--- src/rtl/alu_wrapper.sv ---
// Self-stimulating 8-bit ALU harness: an 8-entry program ROM is walked by a
// beat sequencer and every instruction is streamed as a tagged 5-beat frame
// (operand A, operand B, opcode, result, flags) on data_out/data_type.
module alu_wrapper #(
  parameter bit LOOP = 1'b1
) (
  input  logic              clk,
  input  logic              rst,
  output logic signed [7:0] data_out,
  output logic        [2:0] data_type
);

  // Beat encodings double as the data_type tag values.
  localparam logic [2:0] BEAT_IDLE = 3'd0;
  localparam logic [2:0] BEAT_A    = 3'd1;
  localparam logic [2:0] BEAT_B    = 3'd2;
  localparam logic [2:0] BEAT_OP   = 3'd3;
  localparam logic [2:0] BEAT_RES  = 3'd4;
  localparam logic [2:0] BEAT_FLG  = 3'd5;

  localparam logic [2:0] OP_ADD = 3'd0;
  localparam logic [2:0] OP_SUB = 3'd1;
  localparam logic [2:0] OP_AND = 3'd2;
  localparam logic [2:0] OP_OR  = 3'd3;
  localparam logic [2:0] OP_XOR = 3'd4;
  localparam logic [2:0] OP_NOT = 3'd5;
  localparam logic [2:0] OP_SHL = 3'd6;
  localparam logic [2:0] OP_ASR = 3'd7;

  logic [2:0] entry_q, entry_d;
  logic [2:0] beat_q, beat_d;
  logic       done_q, done_d;
  logic [7:0] data_out_q, data_out_d;

  logic [2:0] rom_op;
  logic [7:0] rom_a, rom_b;
  logic [7:0] alu_res;
  logic       alu_c, alu_v;
  logic [8:0] sum9, diff9;
  logic [7:0] flags;

  // Next beat/entry; done_d latches the terminal idle state when not looping.
  always_comb begin
    entry_d = entry_q;
    beat_d  = beat_q;
    done_d  = done_q;
    if (!done_q) begin
      if (beat_q == BEAT_IDLE) begin
        beat_d = BEAT_A;
      end else if (beat_q == BEAT_FLG) begin
        if (entry_q == 3'd7 && !LOOP) begin
          beat_d  = BEAT_IDLE;
          entry_d = '0;
          done_d  = 1'b1;
        end else begin
          beat_d  = BEAT_A;
          entry_d = entry_q + 3'd1;
        end
      end else begin
        beat_d = beat_q + 3'd1;
      end
    end
  end

  // Program ROM, addressed by the upcoming entry so the output register
  // captures the payload of the beat being entered.
  always_comb begin
    rom_op = OP_ADD;
    rom_a  = '0;
    rom_b  = '0;
    case (entry_d)
      3'd0: begin rom_op = OP_ADD; rom_a = 8'h64; rom_b = 8'h32; end
      3'd1: begin rom_op = OP_SUB; rom_a = 8'h0A; rom_b = 8'h14; end
      3'd2: begin rom_op = OP_AND; rom_a = 8'hF0; rom_b = 8'h3C; end
      3'd3: begin rom_op = OP_OR;  rom_a = 8'hF0; rom_b = 8'h0F; end
      3'd4: begin rom_op = OP_XOR; rom_a = 8'hAA; rom_b = 8'hAA; end
      3'd5: begin rom_op = OP_NOT; rom_a = 8'h5A; rom_b = 8'h00; end
      3'd6: begin rom_op = OP_SHL; rom_a = 8'h81; rom_b = 8'h00; end
      default: begin rom_op = OP_ASR; rom_a = 8'h80; rom_b = 8'h00; end
    endcase
  end

  assign sum9  = {1'b0, rom_a} + {1'b0, rom_b};
  assign diff9 = {1'b0, rom_a} - {1'b0, rom_b};

  // ALU: result plus carry/borrow and signed overflow.
  always_comb begin
    alu_res = '0;
    alu_c   = 1'b0;
    alu_v   = 1'b0;
    case (rom_op)
      OP_ADD: begin
        alu_res = sum9[7:0];
        alu_c   = sum9[8];
        alu_v   = (rom_a[7] == rom_b[7]) && (sum9[7] != rom_a[7]);
      end
      OP_SUB: begin
        alu_res = diff9[7:0];
        alu_c   = diff9[8];
        alu_v   = (rom_a[7] != rom_b[7]) && (diff9[7] != rom_a[7]);
      end
      OP_AND: alu_res = rom_a & rom_b;
      OP_OR:  alu_res = rom_a | rom_b;
      OP_XOR: alu_res = rom_a ^ rom_b;
      OP_NOT: alu_res = ~rom_a;
      OP_SHL: begin
        alu_res = {rom_a[6:0], 1'b0};
        alu_c   = rom_a[7];
      end
      default: begin
        alu_res = {rom_a[7], rom_a[7:1]};
        alu_c   = rom_a[0];
      end
    endcase
  end

  assign flags = {4'b0000, alu_res[7], (alu_res == 8'h00), alu_c, alu_v};

  // Beat payload selection.
  always_comb begin
    data_out_d = '0;
    case (beat_d)
      BEAT_A:   data_out_d = rom_a;
      BEAT_B:   data_out_d = rom_b;
      BEAT_OP:  data_out_d = {5'b00000, rom_op};
      BEAT_RES: data_out_d = alu_res;
      BEAT_FLG: data_out_d = flags;
      default:  data_out_d = '0;
    endcase
  end

  // State and output registers with synchronous reset.
  always_ff @(posedge clk) begin
    if (rst) begin
      entry_q    <= '0;
      beat_q     <= BEAT_IDLE;
      done_q     <= 1'b0;
      data_out_q <= '0;
    end else begin
      entry_q    <= entry_d;
      beat_q     <= beat_d;
      done_q     <= done_d;
      data_out_q <= data_out_d;
    end
  end

  assign data_out  = data_out_q;
  assign data_type = beat_q;

endmodule

--- config.mk ---
export PLATFORM = ihp-sg13g2
export DESIGN_NAME = alu_wrapper
export DESIGN_NICKNAME = d
export VERILOG_FILES = /design/src/rtl/alu_wrapper.sv
export SDC_FILE = /design/constraint.sdc
export NUM_CORES = 1
export LEC_CHECK = 0
export BUFFER_PORTS_ARGS = -buffer_cell sg13g2_buf_2
export CORE_MARGIN = 20
export CORE_UTILIZATION = 45
export CTS_BUF_LIST = sg13g2_buf_4
export DETAILED_ROUTE_END_ITERATION = 7
export GPL_ROUTABILITY_DRIVEN = 0
export SYNTH_ARGS = -nofsm -noshare
export SYNTH_HDL_FRONTEND = slang
export SYNTH_SLANG_ARGS = --single-unit
--- constraint.sdc ---
create_clock -name clk -period 1.1 [get_ports clk]
set_input_delay 0.11 -clock clk [delete_from_list [all_inputs] [get_ports clk]]
set_output_delay 0.11 -clock clk [all_outputs]
set_load 0.01 [all_outputs]
---- Yosys cells after proc, flatten, opt, wreduce, memory -nomap -nowiden ----
Cells that the tools add are included.
word-level totals
  input port bits ......................... 2
  bits in registers ....................... 14
operators by class
  bitwise operators ....................... 4
  mux-type cells .......................... 11
  equality and inequality tests ........... 22
  reduce and logical (&&, ||, !) cells .... 8
  add/subtract/negate cells ............... 4
operator list
  operator               count
  $pmux W8 S5            2
  $pmux W8 S7            1
  $pmux W8 S6            1
  $eq A3 B3 Y1 const B   9
  $pmux W3 S7            1
  $eq A3 B2 Y1 const B   6
  $mux W3                4
  $add A8 B8 Y9          1
  $eq A3 B1 Y1 const B   3
  $logic_not A3 Y1       3
  $sub A8 B8 Y9          1
  $and A8 B8 Y8          1
  $logic_not A8 Y1       1
  $not A8 Y8             1
  $or A8 B8 Y8           1
  $xor A8 B8 Y8          1
  $add A3 B1 Y3 const B  2
  $pmux W1 S4            1
  $reduce_or A4 Y1       1
  $ne A1 B1 Y1           3
  $logic_and A1 B1 Y1    2
  $pmux W1 S2            1
  $reduce_or A2 Y1       1
  $eq A1 B1 Y1           1

---- Depth between registers and ports, before layout ----
Gate-level depths: netlist of the first run.
  depth in word-level cells ............... 11
  mapped depth ............................ 6
  mapped depth without buffers ............ 4

---- Least setup slack after synthesis of the first run ----
Ideal clock, no wire load.
  kind .................................... register to register
  from .................................... register beat_q[2] (netlist: data_type[2])
  to ...................................... register entry_q[2]
  cell stages (with the launch flop) ...... 6
  setup time .............................. 0.122 ns
  buffers on the path ..................... 1
  arrival ................................. 0.754 ns
  data required time ...................... 0.978 ns
  path slack .............................. 0.224 ns
  cells stage by stage .................... dfrbpq_1 -> buf_8 -> nor2b_2 -> nand4_1 -> xnor2_1 -> nor2_1
on the way
  cells in the longest elaborated chain, start to end .. 3
ends and longest elaborated chain
  item                      line  RTL
  start: declaration        31    logic [2:0] beat_q, beat_d;
  start signal: assignment  141   beat_q <= beat_d;
  $eq A3 B3 Y1              50    end else if (beat_q == BEAT_FLG) begin
  $mux W3                   50
  $mux W3 (*)               48    if (beat_q == BEAT_IDLE) begin
  end signal: assignment    140   entry_q <= entry_d;
  end: declaration          30    logic [2:0] entry_q, entry_d;
Mark *: on every way between the ends. The rest lies on a longest branch, timed or not.
A chain may end at the register's enable or synchronous reset.

---- Worst setup path in the final report of the first run ----
  from .................................... register beat_q[1] (netlist: data_type[1])
  to ...................................... register data_out_q[4] (netlist: data_out[4])
on the way
  cells in the longest elaborated chain, start to end .. 9
ends and longest elaborated chain
  item                                   line  RTL
  $eq A3 B3 Y1                           50
  $mux W3                                50
  $mux W3                                48
  $eq A3 B2 Y1                           71    case (entry_d)
  $reduce_or A2 Y1 (no line)             -
  $pmux W8 S6                            71
  $sub A8 B8 Y9 (tied with other cells)  84    assign diff9 = {1'b0, rom_a} - {1'b0, rom_b};
  $pmux W8 S7                            91    case (rom_op)
  $pmux W8 S5 (*)                        122   case (beat_d)
  end signal: assignment                 143   data_out_q <= data_out_d;
  end: declaration                       33    logic [7:0] data_out_q, data_out_d;
Marked as above.

==> results of run 1 <==
-- flip-flops by register name, indices dropped and copies added (netlist names) --
register   cells
data_type      3
data_out       8
entry_q        3
-- synthesized netlist by cell type (4+ instances only) --
| cell | count |
|---|---|
| a21oi_1 | 8 |
| o21ai_1 | 13 |
| nand2_1 | 8 |
| inv_1 | 6 |
| nor2_1 | 10 |
| xnor2_1 | 6 |
| nor2b_1 | 8 |
| and2_1 | 5 |
| a221oi_1 | 4 |
| nand2b_1 | 6 |
| nand3_1 | 4 |
| dfrbpq_1 | 14 |
| buf_8 | 4 |
| a21o_1 | 7 |
| buf_4 | 6 |
| nor4_1 | 4 |
-- cells by family (layout without fill, tap and decap cells) --
kind of cell,Yosys count,count (layout),share of synthesized area (%)
multiplexers,2,2,1.82
AO/OA/AOI/OAI,35,35,18.6
buffers and inverters,19,42,12.0
XOR/XNOR,8,8,5.84
AND/OR/NAND/NOR,59,59,26.8
flip-flops,14,14,34.5
other,1,14,0.365
-- worst max-delay path by stage --
stage / from / end / slack [ns] / cells past startpoint
floorplan: data_type[2] / entry_q[2] / 0.22 / 5
global placement: data_type[2] / data_out[3] / 0.11 / 5
detailed placement: data_type[2] / data_out[3] / 0.08 / 5
CTS: data_type[2] / data_out[3] / 0.06 / 5
global route: data_type[2] / data_out[3] / 0.001 / 5
finish: data_type[1] / data_out[4] / 0.1 / 6
-- routing by layer --
metal | vias to the layer above | wire, um | global-route usage, %
Metal1 | 540 | - | -
Metal2 | 471 | 1790 | 12.9
Metal3 | 39 | 1620 | 7.11
Metal4 | 0 | 251 | 0
Metal5 | - | 0 | 0
-- power by group through the flow --
stage,sequential [uW],clock (uW),combinational (uW)
finish,730,204,148
global placement,740,0,145
detailed placement,740,0,146
global route,731,239,166
CTS,730,217,148
floorplan,743,0,102
-- area by class of cell --
type,instances,area (um2)
Multi-Input combinational cell,104,1060
Fill cell,251,1810
Sequential cell,14,688
Tie cell,14,102
Timing Repair Buffer,33,272
Clock buffer,3,43.5
Inverter,6,32.7
-- stage by stage --
step | util (%) | total power, uW | cells | area (um2) | hold slack [ns]
2_1_floorplan | - | 844 | 151 | 2080 | 0.270
3_3_place_gp | 53.5 | 885 | 171 | 2140 | 0.340
3_5_place_dp | 53.5 | 886 | 171 | 2140 | 0.338
4_1_cts | 54.6 | 1090 | 174 | 2190 | 0.207
5_1_grt | 54.8 | 1140 | 174 | 2190 | 0.233
6_report | 54.8 | 1080 | 174 | 2190 | 0.223
-- tightest hold or removal path, cell delays in order --
cell	delay (ns)
buf_2	0.09
buf_1	0.12
nor2_1	0.05
==> summary.md, run 1 <==
| Metric | Value |
|---|---|
| Outcome | finished clean |
| # nets final | 178 |
| Power Internal | 885 uW |
| Share of Yosys cell area claimed by the top area cell type | 34.5% |
| First-pass GRT wire length | 6080 um |
| Die area | 0.0113 mm2 |
| Relative slew slack | 91.3% |
| Slowest stage cell, crit path | dfrbpq_1 |
| Max-fanout violation count | 0 |
| Clock sink count | 14 |
| Sw Ratio | 18.3% |
| #FFs+latches synth | 14 |
| Initial antenna violation count | 0 |
| Clk buf depth | 2 |
| Initial DRC Count | 84 |
| Final Hold Violating Endpoints | 0 |
| Crit-path cells | buf_1 -> buf_2 -> nor2b_1 -> a221oi_1 -> o21ai_1 -> o21ai_1 |
| Most frequent cells in the layout | 18 x buf_2, 15 x buf_1, 14 x tiehi, 13 x o21ai_1, 13 x dfrbpq_1 |
| Most used cell, CP | o21ai_1 |
| Hold-fix buffers, CTS | 0 |
| IO buf count | 12 |
| Setup_tns | 0 ns |
| ANT cells | 0 |
| Tapcell Cnt | 0 |
| Area delta synth->final | 10.3% |
| Max_cap viols | 0 |
| Via count | 1050 |
| Synthesized area per cell | 14.4 um2 |
| Post-CTS sizing | 0 |
| Seq/Total Area, Yosys | 34.5% |
| Reg2reg start | data_type[1] |
| H-tree depth | 1 |
| Crit path max fanout | 7 |
| Startpoint types | flop |
| Worst-path clk slew | 0.05 ns |
| Area of the core | 0.00401 mm2 |
| WL/cell | 21.0 um |
| FMAX | 995 MHz |
| HPWL after DPL | 2860 um |
| Crit-path max cell delay | 0.25 ns |
| Final setup fails | 0 |
| Vias in the first global route | 1010 |
| IR drop worst, VDD | 0.00431 V |
| Antenna-violating nets left | 0 |
| RSZ-0062 raised after global routing | no |
| Logic pwr share | 13.7% |
| Buf/Inv on CP | 2 |
| Mapped Cells | 138 |
| Hold EP | data_type[2] |
| Mapped Area | 0.00199 mm2 |
| Leading area contributor after synthesis | dfrbpq_1 |
| Least-Margin Pin Slew | 0.219 ns |
| DP Worst Slack | 0.0834 ns |
| Cts bufs inserted | 3 |
| DRC | 0 |
| FP Rows | 16 |
| Share of layout cells above drive strength 1 | 14.4% |
| GRT overflow | 0 |
| PnR worst setup slack | 0.0951 ns |
| CTS tree | built |
| Pin count of the biggest net entering global routing | 9 |
| I/O pins | 13 |
| Hold WC Path Type | input port to flop |
| Hold Crit Start | rst |
| Fin. max-slew vios | 0 |
| Critical path's top delay family | compound AO/OA/AOI/OAI gates |
| Clk pwr share | 18.9% |
| Final Critical Period | 1.00 ns |
| Commonest non-fill, non-tap cell in the layout | buf_2 |
| Seq pwr share | 67.4% |
| PwrDens | 494 mW/mm2 |
| Sw power | 199 uW |
| Wirelength, routed | 3650 um |
| Die span in y | 106 um |
| Die W | 106 um |
| Starting Density | 49.6% |
| Ys Warns | 1 |
| Worst Reg2Reg Path Length in Cells | 6 |
| Clock Latency Late Sink | 0.17 ns |
| Period utilization | 91.4% |
| Area contributors post-synth | dfrbpq_1 34%, o21ai_1 5.9%, buf_8 4.7%, a21o_1 4.5%, buf_4 4.4% |
| Leakage | 0.118 uW |
| Hold depth | 3 |
| Clk root buf | buf_4 |
| Critical Path AT | 1.05 ns |
| Worst path required time | 1.15 ns |
| Synth Flop Type | dfrbpq_1 |
| Post-DR vias/cell | 6.03 |
| Setup Buffers After CTS | 0 |
| Worst Setup End Kind | flop |
| Flop2flop setup slack | 0.1 ns |
| Reg-to-Reg End | data_out[4] |
| Netlist cell types | 28 |
| First-pass DRT Iterations | 4 |
| Total GRT Usage | 4.82% |
| Crit path kind | flop to flop |
| Skew final | 0.00162 ns |
No activity file was read; power rests on OpenSTA's default activity.
==> run 2, diff against run 1 <==
Settings changed: ABC_AREA set to 1, GPL_ROUTABILITY_DRIVEN 0 to unset.
==> summary.md, run 2 <==
| Metric | Value |
|---|---|
| Placed cell area | 0.00215 mm2 (+0.34%) |
| Filler cells | 197 (-22%) |
| Power Internal | 883 uW (-0.24%) |
| Commonest non-fill, non-tap cell in the layout | buf_1 |
| Seq pwr share | 67.5% (about the same) |
| # nets final | 212 (+19%) |
| Reg2reg start | data_type[2] |
| Crit path kind | flop to flop |
| Clk root buf | buf_4 |
| Hold EP | data_type[1] |
| Final Hold Violating Endpoints | 0 (unchanged) |
| Sw power | 199 uW (+0.30%) |
| Netlist cell types | 19 (-32%) |
| Synthesized area per cell | 12.7 um2 (-12%) |
| Max_cap viols | 0 (unchanged) |
| Max reg flops | 8 (unchanged) |
| Clock sink count | 14 (unchanged) |
| Initial DRC Count | 74 (-12%) |
| Mapped Area | 0.00173 mm2 (-13%) |
| Via count | 1072 (+2.1%) |
| Antenna-violating nets left | 0 (unchanged) |
| Flop2flop setup slack | -0.06 ns (-0.16 ns) |
| Die W | 102 um (-4.2%) |
| Synth cell count leaders | 26 x nand2_1, 24 x nor2_1, 17 x a21oi_1 |
| Vias in the first global route | 1075 (+6.4%) |
| Seq/Total Area, Yosys | 39.6% (+5.1 points) |
| Least-Margin Pin Slew | 0.172 ns (-0.0465 ns) |
| IO buf count | 12 (unchanged) |
| Initial antenna violation count | 0 (unchanged) |
| Starting Density | 49.7% (+0.10 points) |
| Share of Yosys cell area claimed by the top area cell type | 39.6% (+5.1 points) |
| PnR worst setup slack | -0.0649 ns (-0.160 ns) |
| Worst Setup End Kind | flop |
| FMAX | 858 MHz (-14%) |
| Outcome | complete, but fails checks |
| Hold Crit Start | rst |
| First-pass GRT wire length | 5860 um (-3.7%) |
| IR drop worst, VDD | 0.00648 V (+50%) |
| Period utilization | 106% (+15 points) |
| Ys Warns | 1 (unchanged) |
| FP Rows | 15 (-1) |
| ANT cells | 0 (unchanged) |
| WL/cell | 16.8 um (-20%) |
| Tapcell Cnt | 0 (unchanged) |
| Hold WC Path Type | input port to flop |
| Cts bufs inserted | 3 (unchanged) |
| First-pass DRT Iterations | 4 (unchanged) |
| Final Critical Period | 1.16 ns (+0.160 ns) |
| DRC | 0 (unchanged) |
| Design Area, Final | 0.00237 mm2 (+7.9%) |
| Fin. max-slew vios | 0 (unchanged) |
| RSZ-0062 raised after global routing | yes |
| Wirelength, routed | 3500 um (-4.3%) |
| I/O pins | 13 (unchanged) |
| Hold-fix buffers, CTS | 0 (unchanged) |
| Clk buf depth | 2 (unchanged) |
| PwrDens | 457 mW/mm2 (-7.5%) |
| Final setup fails | 8 (+8) |
| Leakage | 0.0797 uW (-32%) |
| Clk pwr share | 18.9% (about the same) |
| Area contributors post-synth | dfrbpq_1 40%, nand2_1 11%, nor2_1 10%, a21oi_1 8.9%, nand3_1 5.8% |
| Tot Pwr | 1080 uW (-0.15%) |
| Total GRT Usage | 4.90% (+0.078 points) |
| #FFs+latches synth | 14 (unchanged) |
| Max-fanout violation count | 0 (unchanged) |
| Failing checks | negative setup slack |
| Synth Flop Type | dfrbpq_1 |
| Mapped Cells | 136 (-1.4%) |
| Startpoint types | flop |
| GRT overflow | 0 (unchanged) |
| Crit path max fanout | 4 (-3) |
| Die span in y | 102 um (-4.2%) |
| Worst Reg2Reg Path Length in Cells | 10 (+4) |
| HPWL after DPL | 2650 um (-7.2%) |
| Skew final | 0.00351 ns (+0.00189 ns) |
| H-tree depth | 1 (unchanged) |
| Die area | 0.0104 mm2 (-8.1%) |
| CTS tree | built |
| Logic pwr share | 13.6% (about the same) |
| Top-count cell post-synth | nand2_1 |
| Area delta synth->final | 36.6% |
| Post-DR vias/cell | 5.15 (-15%) |
| Pin count of the biggest net entering global routing | 9 (unchanged) |
| Leading area contributor after synthesis | dfrbpq_1 |
| Critical Path AT | 1.22 ns (+0.17 ns) |
| Worst path required time | 1.15 ns (about the same) |
| Hold depth | 2 (-1) |
| Relative slew slack | 93.1% (+1.9 points) |
| Share of layout cells above drive strength 1 | 28.4% (+14 points) |
| Sw Ratio | 18.4% (+0.081 points) |
| Clock Latency Late Sink | 0.18 ns (about the same) |
| Reg-to-Reg End | data_out[5] |
| Worst-path clk slew | 0.05 ns (about the same) |
| Most frequent cells in the layout | 40 x buf_1, 17 x nand2_1, 16 x nor2_1, 16 x buf_2 |
| Area of the core | 0.00348 mm2 (-13%) |
| Gpl congestion | 0.495 |
| Setup_tns | -0.326 ns (-0.326 ns) |
[run 2: layout make-up]
| cell class | instances | area [um2] | share of cell area [%] |
|---|---|---|---|
| Clock buffer | 3 | 43.5 | 1.84 |
| Inverter | 15 | 87.1 | 3.68 |
| Multi-Input combinational cell | 104 | 978 | 41.3 |
| Sequential cell | 14 | 693 | 29.3 |
| Tie cell | 14 | 102 | 4.29 |
| Timing Repair Buffer | 58 | 464 | 19.6 |
[run 2: timing repair]
action                                  4_1_cts  5_1_grt
pin swaps                                     6        9
setup buffers                                 4        5
endpoints found under the setup margin        7        8
resized for setup                             9       21
endpoints found under the hold margin         0        0
[run 2: layer usage]
layer	track usage, %	wire length [um]
Metal5	0	0
Metal4	0.0927	169
Metal3	7.65	1550
Metal2	12.5	1780
[run 2: worst max path at each step]
stage                      start     endpoint  slack [ns]  cells past startpoint
finish              data_type[2]  data_out[5]       -0.06                     10
global route        data_type[0]  data_out[5]       -0.16                     10
CTS                 data_type[0]  data_out[6]       -0.06                      7
detailed placement  data_type[1]  data_out[2]       -0.05                     12
global placement    data_type[1]  data_out[2]       -0.05                     12
floorplan           data_type[1]  data_out[2]        0.02                     13
[run 2: metrics by stage]
stage	worst slack, ns	util, %	hold slack, ns	instances
after floorplan	0.0249	-	0.163	149
after global placement	-0.0493	61.8	0.287	196
after detailed placement	-0.0470	61.8	0.291	196
after CTS	-0.0573	64.5	0.0999	203
after global routing	-0.157	68.0	0.108	208
final	-0.0649	68.0	0.100	208
[run 2: logic make-up (layout without fill, tap and decap cells)]
group / count (synthesis) / count (layout) / share of synthesized area (%)
AOI/OAI and AO/OA: 23 / 23 / 12.1
xor gates and xnor gates: 1 / 1 / 0.838
buffers and inverters: 17 / 76 / 8.80
DFF: 14 / 14 / 39.6
other: 1 / 14 / 0.419
and+or+nand+nor: 80 / 80 / 38.2
[run 2: critical path: stages (launching register included)]
cell and delay, ns:
dfrbpq_2 0.21, nand2_2 0.07, nor3_2 0.12, xnor2_1 0.17, nand3_1 0.12, buf_2 0.13
nand2_1 0.04, nand2_1 0.05, nand2_1 0.04, nor2b_1 0.03, nor2_1 0.05
[run 2: power by group through the flow]
| stage | Sequential, uW | Combinational, uW | Clock [uW] |
|---|---|---|---|
| after floorplan | 744 | 79.9 | 0 |
| after global placement | 737 | 133 | 0 |
| after detailed placement | 737 | 132 | 0 |
| after CTS | 730 | 137 | 211 |
| after global routing | 731 | 165 | 228 |
| final | 730 | 147 | 204 |
==> run 3, diff against run 2 <==
Settings changed: CELL_PAD_IN_SITES_DETAIL_PLACEMENT set to 0, CELL_PAD_IN_SITES_GLOBAL_PLACEMENT set to 2, CORE_UTILIZATION 45 to 36, PLACE_DENSITY_LB_ADDON set to 0.08.
==> summary.md, run 3 (synthesis results as in run 2) <==
| Metric | Value |
|---|---|
| Post-DR vias/cell | 5.19 (+0.79%) |
| Worst-path clk slew | 0.05 ns (about the same) |
| I/O pins | 13 (unchanged) |
| Filler cells | 287 (+46%) |
| Crit path max fanout | 5 (+1) |
| Placed cells | 201 (+2.6%) |
| Flop2flop setup slack | -0.1 ns (-0.03 ns) |
| Max reg flops | 8 (unchanged) |
| Reg2reg start | data_type[2] |
| FMAX | 834 MHz (-2.8%) |
| Final Hold Violating Endpoints | 0 (unchanged) |
| Hold EP | data_type[0] |
| Hold depth | 2 (unchanged) |
| Area of the core | 0.00444 mm2 (+27%) |
| Wirelength, routed | 3710 um (+6.1%) |
| Final setup fails | 8 (unchanged) |
| Least-Margin Pin Slew | 0.200 ns (+0.0274 ns) |
| Worst path required time | 1.16 ns (about the same) |
| HPWL after DPL | 2860 um (+7.9%) |
| Max-fanout violation count | 0 (unchanged) |
| Period utilization | 109% (+3.0 points) |
| Crit path kind | flop to flop |
| H-tree depth | 1 (unchanged) |
| Power Internal | 883 uW (about the same) |
| Vias in the first global route | 1098 (+2.1%) |
| # nets final | 215 (+1.4%) |
| Max_cap viols | 0 (unchanged) |
| DRC | 0 (unchanged) |
| Clk pwr share | 19.7% (+0.8 points) |
| Crit-path max cell delay | 0.21 ns (about the same) |
| Gpl congestion | 0.464 (-6.4%) |
| Sw Ratio | 19.1% (+0.66 points) |
| Via count | 1096 (+2.2%) |
| Total GRT Usage | 4.45% (-0.45 points) |
| Initial DRC Count | 79 (+6.8%) |
| IR drop worst, VDD | 0.00302 V (-53%) |
| Logic pwr share | 13.5% (about the same) |
| Pin count of the biggest net entering global routing | 8 (-1) |
| Clk root buf | buf_4 |
| Sw power | 208 uW (+4.5%) |
| Leakage | 0.136 uW (+71%) |
| Worst Reg2Reg Path Length in Cells | 12 (+2) |
| Metal2 wire length | 1990 um (+12%) |
| Buf/Inv on CP | 2 (+1) |
| Antenna-violating nets left | 0 (unchanged) |
| Seq pwr share | 66.8% (-0.7 points) |
| Skew final | 0.00557 ns (+0.00206 ns) |
| Cts bufs inserted | 3 (unchanged) |
| Clk buf depth | 2 (unchanged) |
| Critical Path AT | 1.26 ns (+0.04 ns) |
| PnR worst setup slack | -0.0984 ns (-0.0335 ns) |
| Hold Crit Start | rst |
| Clock Latency Late Sink | 0.18 ns (about the same) |
| FF+latch area | 691 um2 (-0.26%) |
| Die area | 0.0120 mm2 (+15%) |
| Most frequent cells in the layout | 39 x buf_1, 23 x nand2_1, 21 x nor2_1, 20 x buf_2, 15 x a21oi_1 |
| CTS tree | built |
| Reg-to-Reg End | data_out[5] |
| Failing checks | negative setup slack |
| First-pass DRT Iterations | 4 (unchanged) |
| GRT overflow | 0 (unchanged) |
| Area of the multi-input gates | 933 um2 (-4.6%) |
| Final hold slack | 0.0954 ns (-0.00471 ns) |
| Starting Density | 39.0% (-11 points) |
| Critical path's top delay family | simple AND/OR/NAND/NOR gates |
| Area delta synth->final | 35.5% |
| PwrDens | 465 mW/mm2 (+1.7%) |
| Final Critical Period | 1.20 ns (+0.0335 ns) |
| Hold WC Path Type | input port to flop |
| FP Rows | 17 (+2) |
| Startpoint types | flop |
| Die span in y | 109 um (+7.2%) |
| Relative slew slack | 92.0% (-1.1 points) |
| Hold-fix buffers, CTS | 0 (unchanged) |
| Clock sink count | 14 (unchanged) |
| Outcome | complete, but fails checks |
| Layout Cells excl Fill | 211 (+1.4%) |
| Setup_tns | -0.452 ns (-0.126 ns) |
| Tapcell Cnt | 0 (unchanged) |
| ANT cells | 0 (unchanged) |
| Slowest stage cell, crit path | dfrbpq_2 |
| Initial antenna violation count | 0 (unchanged) |
| First-pass GRT wire length | 6180 um (+5.4%) |
| Most used cell, CP | nand2_1 |
| RSZ-0062 raised after global routing | yes |
| Share of layout cells above drive strength 1 | 23.2% (-5.1 points) |
| Crit-path cells | buf_2 -> nand3_1 -> nand2_1 -> nand2_2 -> buf_2 -> nor2_1 -> a21oi_1 -> nand2_1 -> nand2_1 -> nand2_1 -> nor2b_1 -> nor2_1 |
| Routed wl Metal4 | 41 um (-76%) |
| IO buf count | 12 (unchanged) |
| WL/cell | 17.6 um (+4.6%) |
| Commonest non-fill, non-tap cell in the layout | buf_1 |
| Die W | 109 um (+7.2%) |
| Fin. max-slew vios | 0 (unchanged) |
| Routed length on Metal3 | 1680 um (+8.3%) |
| Worst Setup End Kind | flop |
## run 3: worst register-to-register path: cells and delay by family, from the launching register on
kind | cells | stage delay [ns]
compound gates | 1 | 0.07
buf+inv | 2 | 0.20
flops | 1 | 0.21
simple gates | 9 | 0.60
## run 3: final cells by class
cell class / count / area share, %
clock buffer: 3 / 1.85
inverter: 15 / 3.63
multi-input combinational: 104 / 39.7
sequential: 14 / 29.4
tie: 14 / 4.33
timing repair buffer: 61 / 21.0
## run 3: what timing repair did
item                       in CTS  in global routing
setup buffers                   2                  5
pin swaps                       7                  7
resized for setup               9                  7
setup endpoints to repair       8                  8
## run 3: how the worst max path moves through the flow
stage          depth (start not counted)           to          from  slack, ns
4_1_cts                               10  data_out[2]  data_type[0]      -0.06
3_3_place_gp                           9  data_out[2]  data_type[0]      -0.07
5_1_grt                               12  data_out[5]  data_type[2]      -0.21
3_5_place_dp                           9  data_out[2]  data_type[2]      -0.09
2_1_floorplan                         13  data_out[2]  data_type[1]       0.02
6_report                              12  data_out[5]  data_type[2]       -0.1
## run 3: metrics by stage
| step | util (%) | total power, uW | setup slack [ns] | instance area (um2) |
|---|---|---|---|---|
| 2_1_floorplan | - | 824 | 0.0249 | 1830 |
| 3_3_place_gp | 49.4 | 878 | -0.0730 | 2200 |
| 5_1_grt | 52.9 | 1140 | -0.205 | 2350 |
| 3_5_place_dp | 49.4 | 878 | -0.0897 | 2200 |
| 6_report | 52.9 | 1090 | -0.0984 | 2350 |
| 4_1_cts | 51.4 | 1090 | -0.0569 | 2280 |
## run 3: power by group through the flow
| stage | logic [uW] | clock network, uW | registers (uW) |
|---|---|---|---|
| finish | 148 | 215 | 729 |
| global route | 167 | 240 | 729 |
| CTS | 145 | 220 | 727 |
| detailed placement | 141 | 0 | 736 |
| global placement | 142 | 0 | 736 |
| floorplan | 79.9 | 0 | 744 |
## run 3: routing by layer
layer | share of wire [%] | vias up | track usage (%)
Metal5 | 0 | - | 0
Metal4 | 1.1 | 0 | 0
Metal3 | 45 | 16 | 7.33
Metal2 | 54 | 497 | 10.9
Metal1 | - | 583 | -
